$ cat src/rtl/ioarb_pkg.sv
// Shared types and widths for the I/O bus arbiter.
package ioarb_pkg;
  localparam int IOARB_ADDR_W = 16;
  localparam int IOARB_DATA_W = 16;

  typedef enum logic {
    IDLE  = 1'b0,
    OWNED = 1'b1
  } ioarb_state_t;
endpackage

$ cat src/rtl/ioarb_rr_pick.sv
// Round-robin priority encoder: first asserted req searching upward from last_i+1,
// wrapping modulo NUM_REQ. Pure combinational.
module ioarb_rr_pick #(
  parameter int NUM_REQ = 2,
  localparam int LW = $clog2(NUM_REQ)
) (
  input  logic [NUM_REQ-1:0] req_i,
  input  logic [LW-1:0]      last_i,
  output logic [NUM_REQ-1:0] pick_o,
  output logic               found_o
);
  localparam logic [LW:0] ONE = (LW+1)'(1);

  logic [LW:0]          sh;
  logic [NUM_REQ-1:0]   rot, rot_pick;
  logic                 hit;

  // Rotate so the search start lands on bit 0, pick the lowest set bit, rotate back.
  assign sh  = {1'b0, last_i} + ONE;
  assign rot = NUM_REQ'({req_i, req_i} >> sh);

  always_comb begin
    rot_pick = '0;
    hit      = 1'b0;
    for (int j = 0; j < NUM_REQ; j++) begin
      if (!hit && rot[j]) begin
        rot_pick[j] = 1'b1;
        hit         = 1'b1;
      end
    end
  end

  assign pick_o  = NUM_REQ'(({rot_pick, rot_pick} << sh) >> NUM_REQ);
  assign found_o = |req_i;
endmodule

$ cat src/rtl/io_bus_arbiter.sv
// Round-robin arbiter sharing the iosystem access port between NUM_REQ masters.
// Optional IOARB_LOCK_EN adds a lock input that suppresses the burst-cap handover.
module io_bus_arbiter
  import ioarb_pkg::*;
#(
  parameter int NUM_REQ   = 2,
  parameter int MAX_BURST = 4
) (
  input  logic                                     clk,
  input  logic                                     reset,
  input  logic [NUM_REQ-1:0]                       req,
  input  logic [NUM_REQ-1:0]                       we,
  input  logic [NUM_REQ-1:0][IOARB_ADDR_W-1:0]     addr,
  input  logic [NUM_REQ-1:0][IOARB_DATA_W-1:0]     wdata,
  input  logic [NUM_REQ-1:0][1:0]                  ben,
  output logic [NUM_REQ-1:0]                       ack,
  output logic [NUM_REQ-1:0]                       grant,
  output logic [NUM_REQ-1:0]                       rvalid,
  output logic [IOARB_DATA_W-1:0]                  rdata,
  output logic [IOARB_ADDR_W-1:0]                  dread_addr,
  output logic [IOARB_ADDR_W-1:0]                  dwrite_addr,
  output logic [IOARB_DATA_W-1:0]                  dwrite_data,
  output logic [1:0]                               dwrite_en,
  input  logic [IOARB_DATA_W-1:0]                  dread_data
`ifdef IOARB_LOCK_EN
  ,
  input  logic [NUM_REQ-1:0]                       lock
`endif
);
  localparam int LW = $clog2(NUM_REQ);
  localparam int BW = $clog2(MAX_BURST+1);
  localparam logic [BW-1:0] CAP = BW'(MAX_BURST-1);

  ioarb_state_t       state_q, state_d;
  logic [NUM_REQ-1:0] grant_q, grant_d;
  logic [LW-1:0]      last_q, last_d;
  logic [BW-1:0]      burst_q, burst_d;
  logic [NUM_REQ-1:0] rvalid_q;

  logic [LW-1:0]      owner_idx, pick_base;
  logic [NUM_REQ-1:0] pick_req, pick;
  logic               found, owned, own_req, lock_hold;

  always_comb begin
    owner_idx = '0;
    for (int i = 0; i < NUM_REQ; i++)
      if (grant_q[i]) owner_idx = LW'(i);
  end

  assign owned   = (state_q == OWNED);
  assign own_req = |(req & grant_q);

`ifdef IOARB_LOCK_EN
  assign lock_hold = |(lock & req & grant_q);
`else
  assign lock_hold = 1'b0;
`endif

  // While owned, the search excludes the owner and starts just past it.
  assign pick_req  = owned ? (req & ~grant_q) : req;
  assign pick_base = owned ? owner_idx : last_q;

  ioarb_rr_pick #(.NUM_REQ(NUM_REQ)) u_pick (
    .req_i   (pick_req),
    .last_i  (pick_base),
    .pick_o  (pick),
    .found_o (found)
  );

  always_comb begin
    state_d = state_q;
    grant_d = grant_q;
    last_d  = last_q;
    burst_d = burst_q;
    case (state_q)
      IDLE: begin
        if (found) begin
          state_d = OWNED;
          grant_d = pick;
          burst_d = '0;
        end
      end
      OWNED: begin
        if (!own_req) begin
          last_d  = owner_idx;
          burst_d = '0;
          if (found) begin
            grant_d = pick;
          end else begin
            grant_d = '0;
            state_d = IDLE;
          end
        end else if (found && burst_q == CAP && !lock_hold) begin
          grant_d = pick;
          last_d  = owner_idx;
          burst_d = '0;
        end else if (burst_q != CAP) begin
          burst_d = burst_q + BW'(1);
        end
      end
      default: begin
        state_d = IDLE;
        grant_d = '0;
      end
    endcase
  end

  always_ff @(posedge clk) begin
    if (reset) begin
      state_q  <= IDLE;
      grant_q  <= '0;
      last_q   <= LW'(NUM_REQ-1);
      burst_q  <= '0;
      rvalid_q <= '0;
    end else begin
      state_q  <= state_d;
      grant_q  <= grant_d;
      last_q   <= last_d;
      burst_q  <= burst_d;
      rvalid_q <= ack & ~we;
    end
  end

  assign ack    = req & grant_q;
  assign grant  = grant_q;
  assign rvalid = rvalid_q;
  // iosystem registers dread_data itself, so it is already current in the rvalid cycle.
  assign rdata  = (|rvalid_q) ? dread_data : '0;

  always_comb begin
    dread_addr  = '0;
    dwrite_addr = '0;
    dwrite_data = '0;
    dwrite_en   = 2'b00;
    for (int i = 0; i < NUM_REQ; i++) begin
      if (ack[i]) begin
        dread_addr  = addr[i];
        dwrite_addr = addr[i];
        dwrite_data = wdata[i];
        dwrite_en   = we[i] ? ben[i] : 2'b00;
      end
    end
  end
endmodule
$ cat config.mk
export PLATFORM = asap7
export DESIGN_NAME = io_bus_arbiter
export DESIGN_NICKNAME = d
export VERILOG_FILES = /design/src/rtl/ioarb_pkg.sv /design/src/rtl/ioarb_rr_pick.sv /design/src/rtl/io_bus_arbiter.sv
export SDC_FILE = /design/constraint.sdc
export NUM_CORES = 1
export LEC_CHECK = 0
export BUFFER_PORTS_ARGS = -buffer_cell BUFx2_ASAP7_75t_R
export CAP_MARGIN = 20
export CORE_UTILIZATION = 30
export CORNER = BC
export CTS_CLUSTER_DIAMETER = 8
export CTS_CLUSTER_SIZE = 28
export DETAILED_ROUTE_END_ITERATION = 16
export HOLD_SLACK_MARGIN = 12.0
export PLACE_DENSITY = 0.73
export SLEW_MARGIN = 30
export SYNTH_ARGS = -nofsm -noshare
export SYNTH_HDL_FRONTEND = slang
export SYNTH_SLANG_ARGS = --single-unit
$ cat constraint.sdc
# times in ps, capacitances in fF
create_clock -name clk -period 220 [get_ports clk]
set_clock_uncertainty 15 [all_clocks]
set_input_delay 44 -clock clk [delete_from_list [all_inputs] [get_ports clk]]
set_output_delay 44 -clock clk [all_outputs]
set_load 1 [all_outputs]
==> results of run 1 <==
## cells in the final DEF, fill, tap and decap left out, drive strengths merged
cell type  count
AND2          23
AND4           1
AOI221         2
AND3           4
AO221          1
BUF          177
AND5           1
NAND2          3
AO32          36
AOI211         1
AOI22          1
AOI21          1
OR3            6
NOR2           3
OR2            1
OA21           2
OAI21          3
INV           16
DFFHQN         9
AO22           1
AO21           6
## repair_timing
| action | in CTS | in global routing |
|---|---|---|
| endpoints found under the setup margin | 50 | 50 |
| gates cloned | 2 | 0 |
| gates resized for setup | 28 | 30 |
| pin swaps | 16 | 13 |
| setup buffers | 3 | 1 |
## flip-flops by register name, summed over array words and instances, names as in the netlist
register and cells:
rvalid 2, owned 1, last_q 1, grant 2
burst_q 3
## final cells by class
type / count / share of cell area
clock buffers: 4 / 0.00989
flip-flops and latches: 9 / 0.0890
inverters: 16 / 0.0277
repair buffers: 173 / 0.462
well taps: 52 / 0.0514
multi-input cells: 96 / 0.360
## cells by family after synthesis
logic type / share of synthesized area
flops: 0.162
simple gates: 0.223
buf+inv: 0.216
compound gates: 0.399
## routing by layer
| layer | part of all wire | track usage |
|---|---|---|
| M3 | 0.40 | 0.140 |
| M2 | 0.31 | 0.168 |
| M4 | 0.18 | 0.0666 |
| M5 | 0.11 | 0.0690 |
| M6 | 0 | 0 |
| M7 | 0 | 0 |
## final timing paths
check / startpoint / to / slack (ps) / cells after the start
hold / removal: we[0] / rvalid[0] / 14 / 3
setup / recovery: grant[0] / dwrite_addr[3] / -2 / 6
setup reg to reg: grant[1] / burst_q[2] / 27 / 6
hold reg to reg: burst_q[2] / burst_q[2] / 36 / 2
## power groups by stage
stage / registers (mW) / logic (mW) / clock network [mW]
finish: 0.0682 / 0.142 / 0.0462
global route: 0.0683 / 0.147 / 0.0499
CTS: 0.0681 / 0.136 / 0.0476
detailed placement: 0.0701 / 0.126 / 0
global placement: 0.0701 / 0.126 / 0
floorplan: 0.0698 / 0.0712 / 0
## per-stage QoR
step                      cells  utilization
after floorplan             151            -
after global placement      340        0.537
after detailed placement    340        0.537
after CTS                   349        0.564
after global routing        350        0.576
final                       350        0.576
## cell usage after synthesis
cell / number
INVx2: 1
AND5x1: 1
OAI21x1: 3
AO32x1: 36
INVx1: 13
INVx4: 1
AOI211x1: 1
BUFx3: 1
AO22x1: 1
AND2x4: 1
NAND2x1: 3
AO221x2: 1
AO21x1: 4
OR3x1: 6
DFFHQNx1: 9
AOI21x1: 1
AO21x2: 2
AOI221x1: 2
OR2x2: 1
AND2x2: 20
INVx3: 1
NOR2x1: 3
BUFx2: 26
OA21x2: 2
AND3x1: 4
BUFx6f: 5
AOI22x1: 1
AND4x1: 1
## critical path, stage by stage, from the launching register on
cell and delay (ps):
DFFHQNx1 44, INVx3 9, NAND2x2 10, INVx3 9
AND2x6 19, AO32x1 25, BUFx3 15
==> impl_metrics.yaml, run 1 <==
placed_design:
  place_area_um2: 27.5
  globalplace.congestion: 0.571
  io_buffers: 161
  dp_slack_ps: 6.00
  detailed_place_hpwl_um: 550
synth:
  yosys.area.top_type: "AO32x1"
  synth_top_area_share: 0.260
  synth_cell_type_count: 28
  synth_fp_nets: 241
  synth_cells: 151
  synth.avg_cell_area_um2: 0.107
  yosys-top-cells-area: "AO32x1 (26%), DFFHQNx1 (16%), BUFx2 (12%)"
  syn_area_um2: 16.2
  ys_warn_count: 1
  ys_seq_area_frac: 0.162
  synth_seq_cells: 9
sta:
  rsz0062_at_grt: "yes"
  report.final.slew_viol_count: 0
  finalCritPeriodShare: 1.01
  slew_headroom: 0.782
  worst_pin_slew_ps: 69.8
  post-route-min-period_ps: 222
  hold_viol_final: 0
  fin_ws_ps: -1.61
  fmax_mhz: 4510
  setup_tns_ps: -22.0
  setup_viol: 28
  hold_ws_ps: 14.2
routing:
  wl_m4_um: 123
  drt_iter0_drc: 75
  viasPerCell: 6.32
  finalWirelength_um: 674
  dr.pass1.iters: 4
  wl_m3_um: 270
  wl_per_cell_um: 1.93
  drc: 0
  vias: 2211
  drt-m2-wl_um: 207
  drtAntennaViolNets: 0
clocking:
  cts_tree: "built"
  hold_buffers: 0
  cts_htree_levels: 1
  clkSinkCount: 9
  clock_path_buffers: 2
  clkSlewWorstSetupHoldPaths_ps: 13
  insertion_delay_ps: 29
  cts_root_buffer: "BUFx2"
  cts_made_buffers: 3
critical_path:
  end_kind: "output pin"
  path_class: "reg -> out"
  worstPathMaxFanout: 8
  cp-start-kind: "register"
  required_ps: 161
  critPathArrivalTime_ps: 163
die:
  fp.dieH_um: 9.34
  core-area_um2: 51.2
  die_width_um: 9.34
  fp.dieArea_um2: 87.3
  io_pins: 162
  initial_core_util: 0.316
  rows: 26
power:
  seq_power_share: 0.266
  p_leak_nw: 20.7
  switchingPower_uw: 82.7
  power_frac_comb: 0.553
  ir_drop_mv: 2.34
  p_int_uw: 173
  p_per_area_nw_per_um2: 8680
  p_total_uw: 256
  clkPwrFrac: 0.180
  p_sw_frac: 0.323
layout:
  drive_above_1_share: 0.711
  antenna_cells: 0
  syn2layout_area_growth_pct: 82.3
  seq_area_um2: 2.62
  fin_area_um2: 29.5
  fillers: 288
  final_nets: 389
  multi_input_comb_area_um2: 10.6
grt:
  grt_max_degree: 36
  grt_use_total: 0.0884
  grt_pass1_wl_um: 1000
  grt_pass1_vias: 2133
  grt-ovfl-total: 0
outcome:
  violations: "negative setup slack"
  status: "finished, violations left"
flow_run:
  maxCapViolCount: 0
worst_hold_path:
  hold_path_class: "in -> reg"
No activity file was read; power rests on OpenSTA's default activity.
==> inputs of run 2 (changes only) <==
- CORE_UTILIZATION: 30 -> 35
- PLACE_DENSITY: 0.73 -> 0.83
==> run 2 against run 1 <==
The flow still finishes with violations (negative setup slack). Non-clock buffer count up 1. Fmax down 1.4%. Wire length up 3.1%. Cell count down 0.86%. Worst setup slack worse by 3.1 ps. Cell area unchanged. First-iteration DRC count down 71%. Critical endpoint is now dread_addr[2].
==> impl_metrics.yaml, run 2 (synthesis gave the netlist of run 1 again) <==
clocking:
  clkSinkCount: 9
  cts_tree: "built"
  clock_path_buffers: 2
  insertion_delay_ps: 29
  cts_root_buffer: "BUFx2"
  hold_buffers: 0
  clkSlewWorstSetupHoldPaths_ps: 14
  cts_made_buffers: 3
  cts_htree_levels: 1
layout:
  final_nets: 390
  syn2layout_area_growth_pct: 82.3
  regMostFlops: "burst_q"
  final_cell_mix: "BUFx2 (117), BUFx3 (58), AO32x1 (36)"
  multi_input_comb_area_um2: 10.6
  fillers: 247
  fin_area_um2: 29.5
  antenna_cells: 0
  final_common_cell: "BUFx2"
  largest_register_ffs: 3
  seq_area_um2: 2.62
  drive_above_1_share: 0.712
power:
  p_total_uw: 258
  p_leak_nw: 20.7
  ir_drop_mv: 1.97
  p_per_area_nw_per_um2: 8760
sta:
  finalCritPeriodShare: 1.02
  worst_pin_slew_ps: 70.7
  rsz0062_at_grt: "yes"
  post-route-min-period_ps: 225
  fin_ws_ps: -4.74
  setup_viol: 47
  slew_headroom: 0.779
  report.final.slew_viol_count: 0
  hold_viol_final: 0
  setup_tns_ps: -60.9
  fmax_mhz: 4450
  hold_ws_ps: 13.8
routing:
  drt-m2-wl_um: 203
  drt_iter0_drc: 22
  drc: 0
  wl_per_cell_um: 2.00
  highest_layer: "M5"
  dr.pass1.iters: 4
  viasPerCell: 6.31
  vias: 2191
  wl_m4_um: 137
  drtAntennaViolNets: 0
  finalWirelength_um: 695
  wl_m3_um: 286
critical_path:
  path_class: "reg -> out"
  crit_slowest_cell: "DFFHQNx1"
  critPathArrivalTime_ps: 166
  path_delay_family: "flip-flops"
  end_kind: "output pin"
  cp-start-kind: "register"
  r2r_slack_ps: 31
  worstPathMaxFanout: 8
  crit_top_cell: "INVx3"
  slowest_delay_ps: 45
  crit_buf_inv: 3
  cp_cell_sequence: "INVx3 -> NAND2x2 -> INVx3 -> AND2x6 -> AO32x1 -> BUFx3"
  required_ps: 161
placed_design:
  globalplace.congestion: 0.570
  place_area_um2: 27.8
  io_buffers: 161
  detailed_place_hpwl_um: 564
die:
  die_width_um: 8.80
  rows: 24
  fp.dieArea_um2: 77.4
  core-area_um2: 43.7
  io_pins: 162
  initial_core_util: 0.370
  fp.dieH_um: 8.80
flow_run:
  maxCapViolCount: 0
outcome:
  status: "finished, violations left"
  violations: "negative setup slack"
grt:
  grt_pass1_vias: 2166
  grt-ovfl-total: 0
  grt_max_degree: 36
  grt_pass1_wl_um: 1020
  grt_use_total: 0.103
worst_hold_path:
  hold_path_class: "in -> reg"
run 2: cell count changes in the layout (fill, tap and decap cells not counted), sizes merged:
cell | previous run | this run
BUF | 177 | 178
run 2: layer usage:
metal,up-vias,GRT usage
M6,0,0
M1,852,-
M4,78,0.0826
M5,0,0.0713
M7,-,0
M2,1026,0.186
M3,235,0.174
run 2: cell type report:
cell class              instances  area share
clock buffers                   4     0.00989
well taps                      48      0.0475
multi-input cells              96       0.360
flip-flops and latches          9      0.0890
repair buffers                174       0.466
inverters                      16      0.0277
run 2: per-stage QoR:
stage | setup slack (ps) | util | std cells
global placement | 14.5 | 0.635 | 340
finish | -4.74 | 0.674 | 347
CTS | -3.42 | 0.667 | 346
global route | -10.5 | 0.674 | 347
floorplan | 6.70 | - | 151
detailed placement | 14.2 | 0.635 | 340
run 2: worst reg2reg max path, stage delays in order, from the launching register on:
cell,delay (ps)
DFFHQNx1,46
INVx4,10
BUFx6f,22
AO22x1,28
AO21x1,15
AO21x1,15
AND5x1,30
run 2: report_power, final:
part / switching, mW / internal, mW / leakage [nW]
clock network: 0.0225 / 0.0240 / 0.174
logic: 0.0587 / 0.0849 / 19.1
registers: 0.00283 / 0.0653 / 1.44
total: 0.0840 / 0.174 / 20.7
run 2: what timing repair did:
action / 4_1_cts / 5_1_grt
pin swaps: 28 / 14
setup buffers: 0 / 1
gates cloned: 2 / 0
resized for setup: 42 / 14
endpoints found under the setup margin: 50 / 50
run 2: worst paths after layout:
| path | end | depth (start not counted) | from |
|---|---|---|---|
| max | dread_addr[2] | 6 | grant[0] |
| min | rvalid[0] | 3 | we[0] |
| max reg2reg | burst_q[2] | 6 | grant[1] |
| min reg2reg | burst_q[2] | 2 | burst_q[2] |
==> inputs of run 3 (changes only) <==
- ABC_AREA: not set -> 1
- PLACE_DENSITY: 0.83 -> 0.82
- TNS_END_PERCENT: not set -> 50
==> run 3 against run 2 <==
Largest cell class unchanged. Hold slack improved by 3.8 ps. The run still ends with negative setup slack unresolved. First-iteration DRC count increased by 91%. Sequential share of layout area down 0.064 points. Die area rose by 3.8%. Wire length down 3.2%.
==> impl_metrics.yaml, run 3 <==
clocking:
  clkSlewWorstSetupHoldPaths_ps: 14
  insertion_delay_ps: 29
  clkSinkCount: 9
  cts_made_buffers: 3
  cts_htree_levels: 1
  cts_tree: "built"
  cts_root_buffer: "BUFx2"
  clock_path_buffers: 2
sta:
  finalCritPeriodShare: 1.04
  hold_viol_final: 0
  slew_headroom: 0.751
  rsz0062_at_grt: "yes"
  hold_ws_ps: 17.5
  fin_ws_ps: -8.90
  worst_pin_slew_ps: 79.5
  report.final.slew_viol_count: 0
  fmax_mhz: 4370
  post-route-min-period_ps: 229
  setup_viol: 50
synth:
  yosysMostFrequentCell: "AO32x1"
  synth_cell_type_count: 19
  synth_top_area_share: 0.234
  synth.avg_cell_area_um2: 0.109
  ys_seq_area_frac: 0.155
  synth.top_cells.by_count: "AO32x1 (34), BUFx2 (26), OA21x2 (17)"
  ys_warn_count: 1
  synth_seq_cells: 9
  ys.flop_type: "DFFHQNx1"
  yosys-top-cells-area: "AO32x1 (23%), DFFHQNx1 (15%), BUFx2 (11%)"
  yosys.area.top_type: "AO32x1"
  synth_cells: 155
  syn_area_um2: 17.0
  synth-async-reset-ratio: 0
  synth_fp_nets: 245
critical_path:
  required_ps: 161
  cp-start-kind: "register"
  worstPathMaxFanout: 9
  end_kind: "output pin"
  cp_cell_sequence: "NOR2x2 -> NOR2x2 -> AO32x1 -> BUFx3"
  path_delay_family: "flip-flops"
  crit_top_cell: "NOR2x2"
  crit_slowest_cell: "DFFHQNx2"
  crit_buf_inv: 1
  critPathArrivalTime_ps: 170
  slowest_delay_ps: 50
  path_class: "reg -> out"
layout:
  final_cell_mix: "BUFx2 (137), BUFx3 (37), AO32x1 (34)"
  largest_register_ffs: 3
  final_nets: 393
  drive_above_1_share: 0.702
  syn2layout_area_growth_pct: 75.9
  regMostFlops: "burst_q"
  fin_cells: 352
  antenna_cells: 0
  final_common_cell: "BUFx2"
die:
  core-area_um2: 46.7
  initial_core_util: 0.364
  die_width_um: 8.96
  fp.dieArea_um2: 80.3
  rows: 25
  io_pins: 162
  fp.dieH_um: 8.96
placed_design:
  globalplace.congestion: 0.600
  io_buffers: 161
  dp_cells: 343
  detailed_place_hpwl_um: 559
  dp_slack_ps: -0.672
grt:
  grt_pass1_vias: 2195
  grt-ovfl-total: 0
  grt_use_total: 0.0997
  grt_pass1_wl_um: 1010
  grt_max_degree: 37
flow_run:
  maxCapViolCount: 0
worst_hold_path:
  hold_path_class: "in -> reg"
routing:
  dr.pass1.iters: 4
  drtAntennaViolNets: 0
  viasPerCell: 6.36
  drt_iter0_drc: 42
  finalWirelength_um: 673
  vias: 2237
  drc: 0
  wl_per_cell_um: 1.91
power:
  p_leak_nw: 19.8
  p_per_area_nw_per_um2: 9400
  ir_drop_mv: 2.37
outcome:
  status: "finished, violations left"
  violations: "negative setup slack"
run 3: changes by cell type in the layout (fill, tap and decap cells not counted), moves of 5 or more:
cell / change
BUFx2: +20
NAND2x1: +6
NOR2x2: +8
NOR2x1: +5
OA21x2: +15
AOI21x1: +7
AND2x2: -15
BUFx3: -21
OR3x1: -6
run 3: logic make-up after synthesis:
family                 after synthesis  share of synthesized area
AND/OR/NAND/NOR                     31                      0.198
XOR/XNOR                             2                     0.0189
AO/OA/AOI/OAI                       66                      0.439
buffers and inverters               47                      0.190
flip-flops                           9                      0.155
run 3: worst register-to-register path: stages, from the launching register on:
cell and delay (ps):
DFFHQNx1 42, INVx2 10, NAND2x2 20, BUFx3 19
AOI21x1 16, INVx2 10, OAI21x1 13, AND2x2 22
NOR2x2 7
run 3: final cells by class:
type	count	area, µm²
repair buffers	171	13.1
multi-input cells	102	11.6
inverters	16	0.773
flip-flops and latches	9	2.64
fillers	236	16.8
clock buffers	4	0.292
well taps	50	1.46
run 3: path summary, 6_finish.rpt:
path	startpoint	slack (ps)	cells after the start	end
setup / recovery	grant[1]	-9	4	dread_addr[5]
hold reg to reg	last_q	31	3	last_q
setup reg to reg	grant[0]	39	8	grant[1]
hold / removal	we[0]	18	3	rvalid[0]
run 3: per-layer routing:
layer | wire [µm] | up-vias | track usage
M1 | - | 854 | -
M2 | 180 | 1074 | 0.169
M3 | 287 | 249 | 0.184
M4 | 164 | 60 | 0.0997
M7 | 0 | - | 0
M6 | 0 | 0 | 0
M5 | 41 | 0 | 0.0418
run 3: power by group:
part / total [mW] / switching [mW] / internal [mW]
logic: 0.164 / 0.0751 / 0.0893
registers: 0.0703 / 0.00384 / 0.0664
clock network: 0.0461 / 0.0221 / 0.0240
total: 0.281 / 0.101 / 0.180
run 3: repair_timing:
action | in CTS | in global routing
setup buffers | 1 | 0
hold buffers | 1 | 0
cloned | 3 | 0
gates resized for setup | 32 | 2
setup endpoints to repair | 50 | 50
hold endpoints to repair | 3 | 0
pin swaps | 3 | 1
run 3: per-stage QoR:
stage | total power, mW | cell area, µm² | util | TNS (ps)
after floorplan | 0.159 | 17.0 | - | 0
after global placement | 0.223 | 28.5 | 0.610 | -0.797
after detailed placement | 0.225 | 28.5 | 0.610 | -1.55
after CTS | 0.281 | 29.8 | 0.639 | -309
after global routing | 0.289 | 29.9 | 0.640 | -592
final | 0.281 | 29.9 | 0.640 | -277
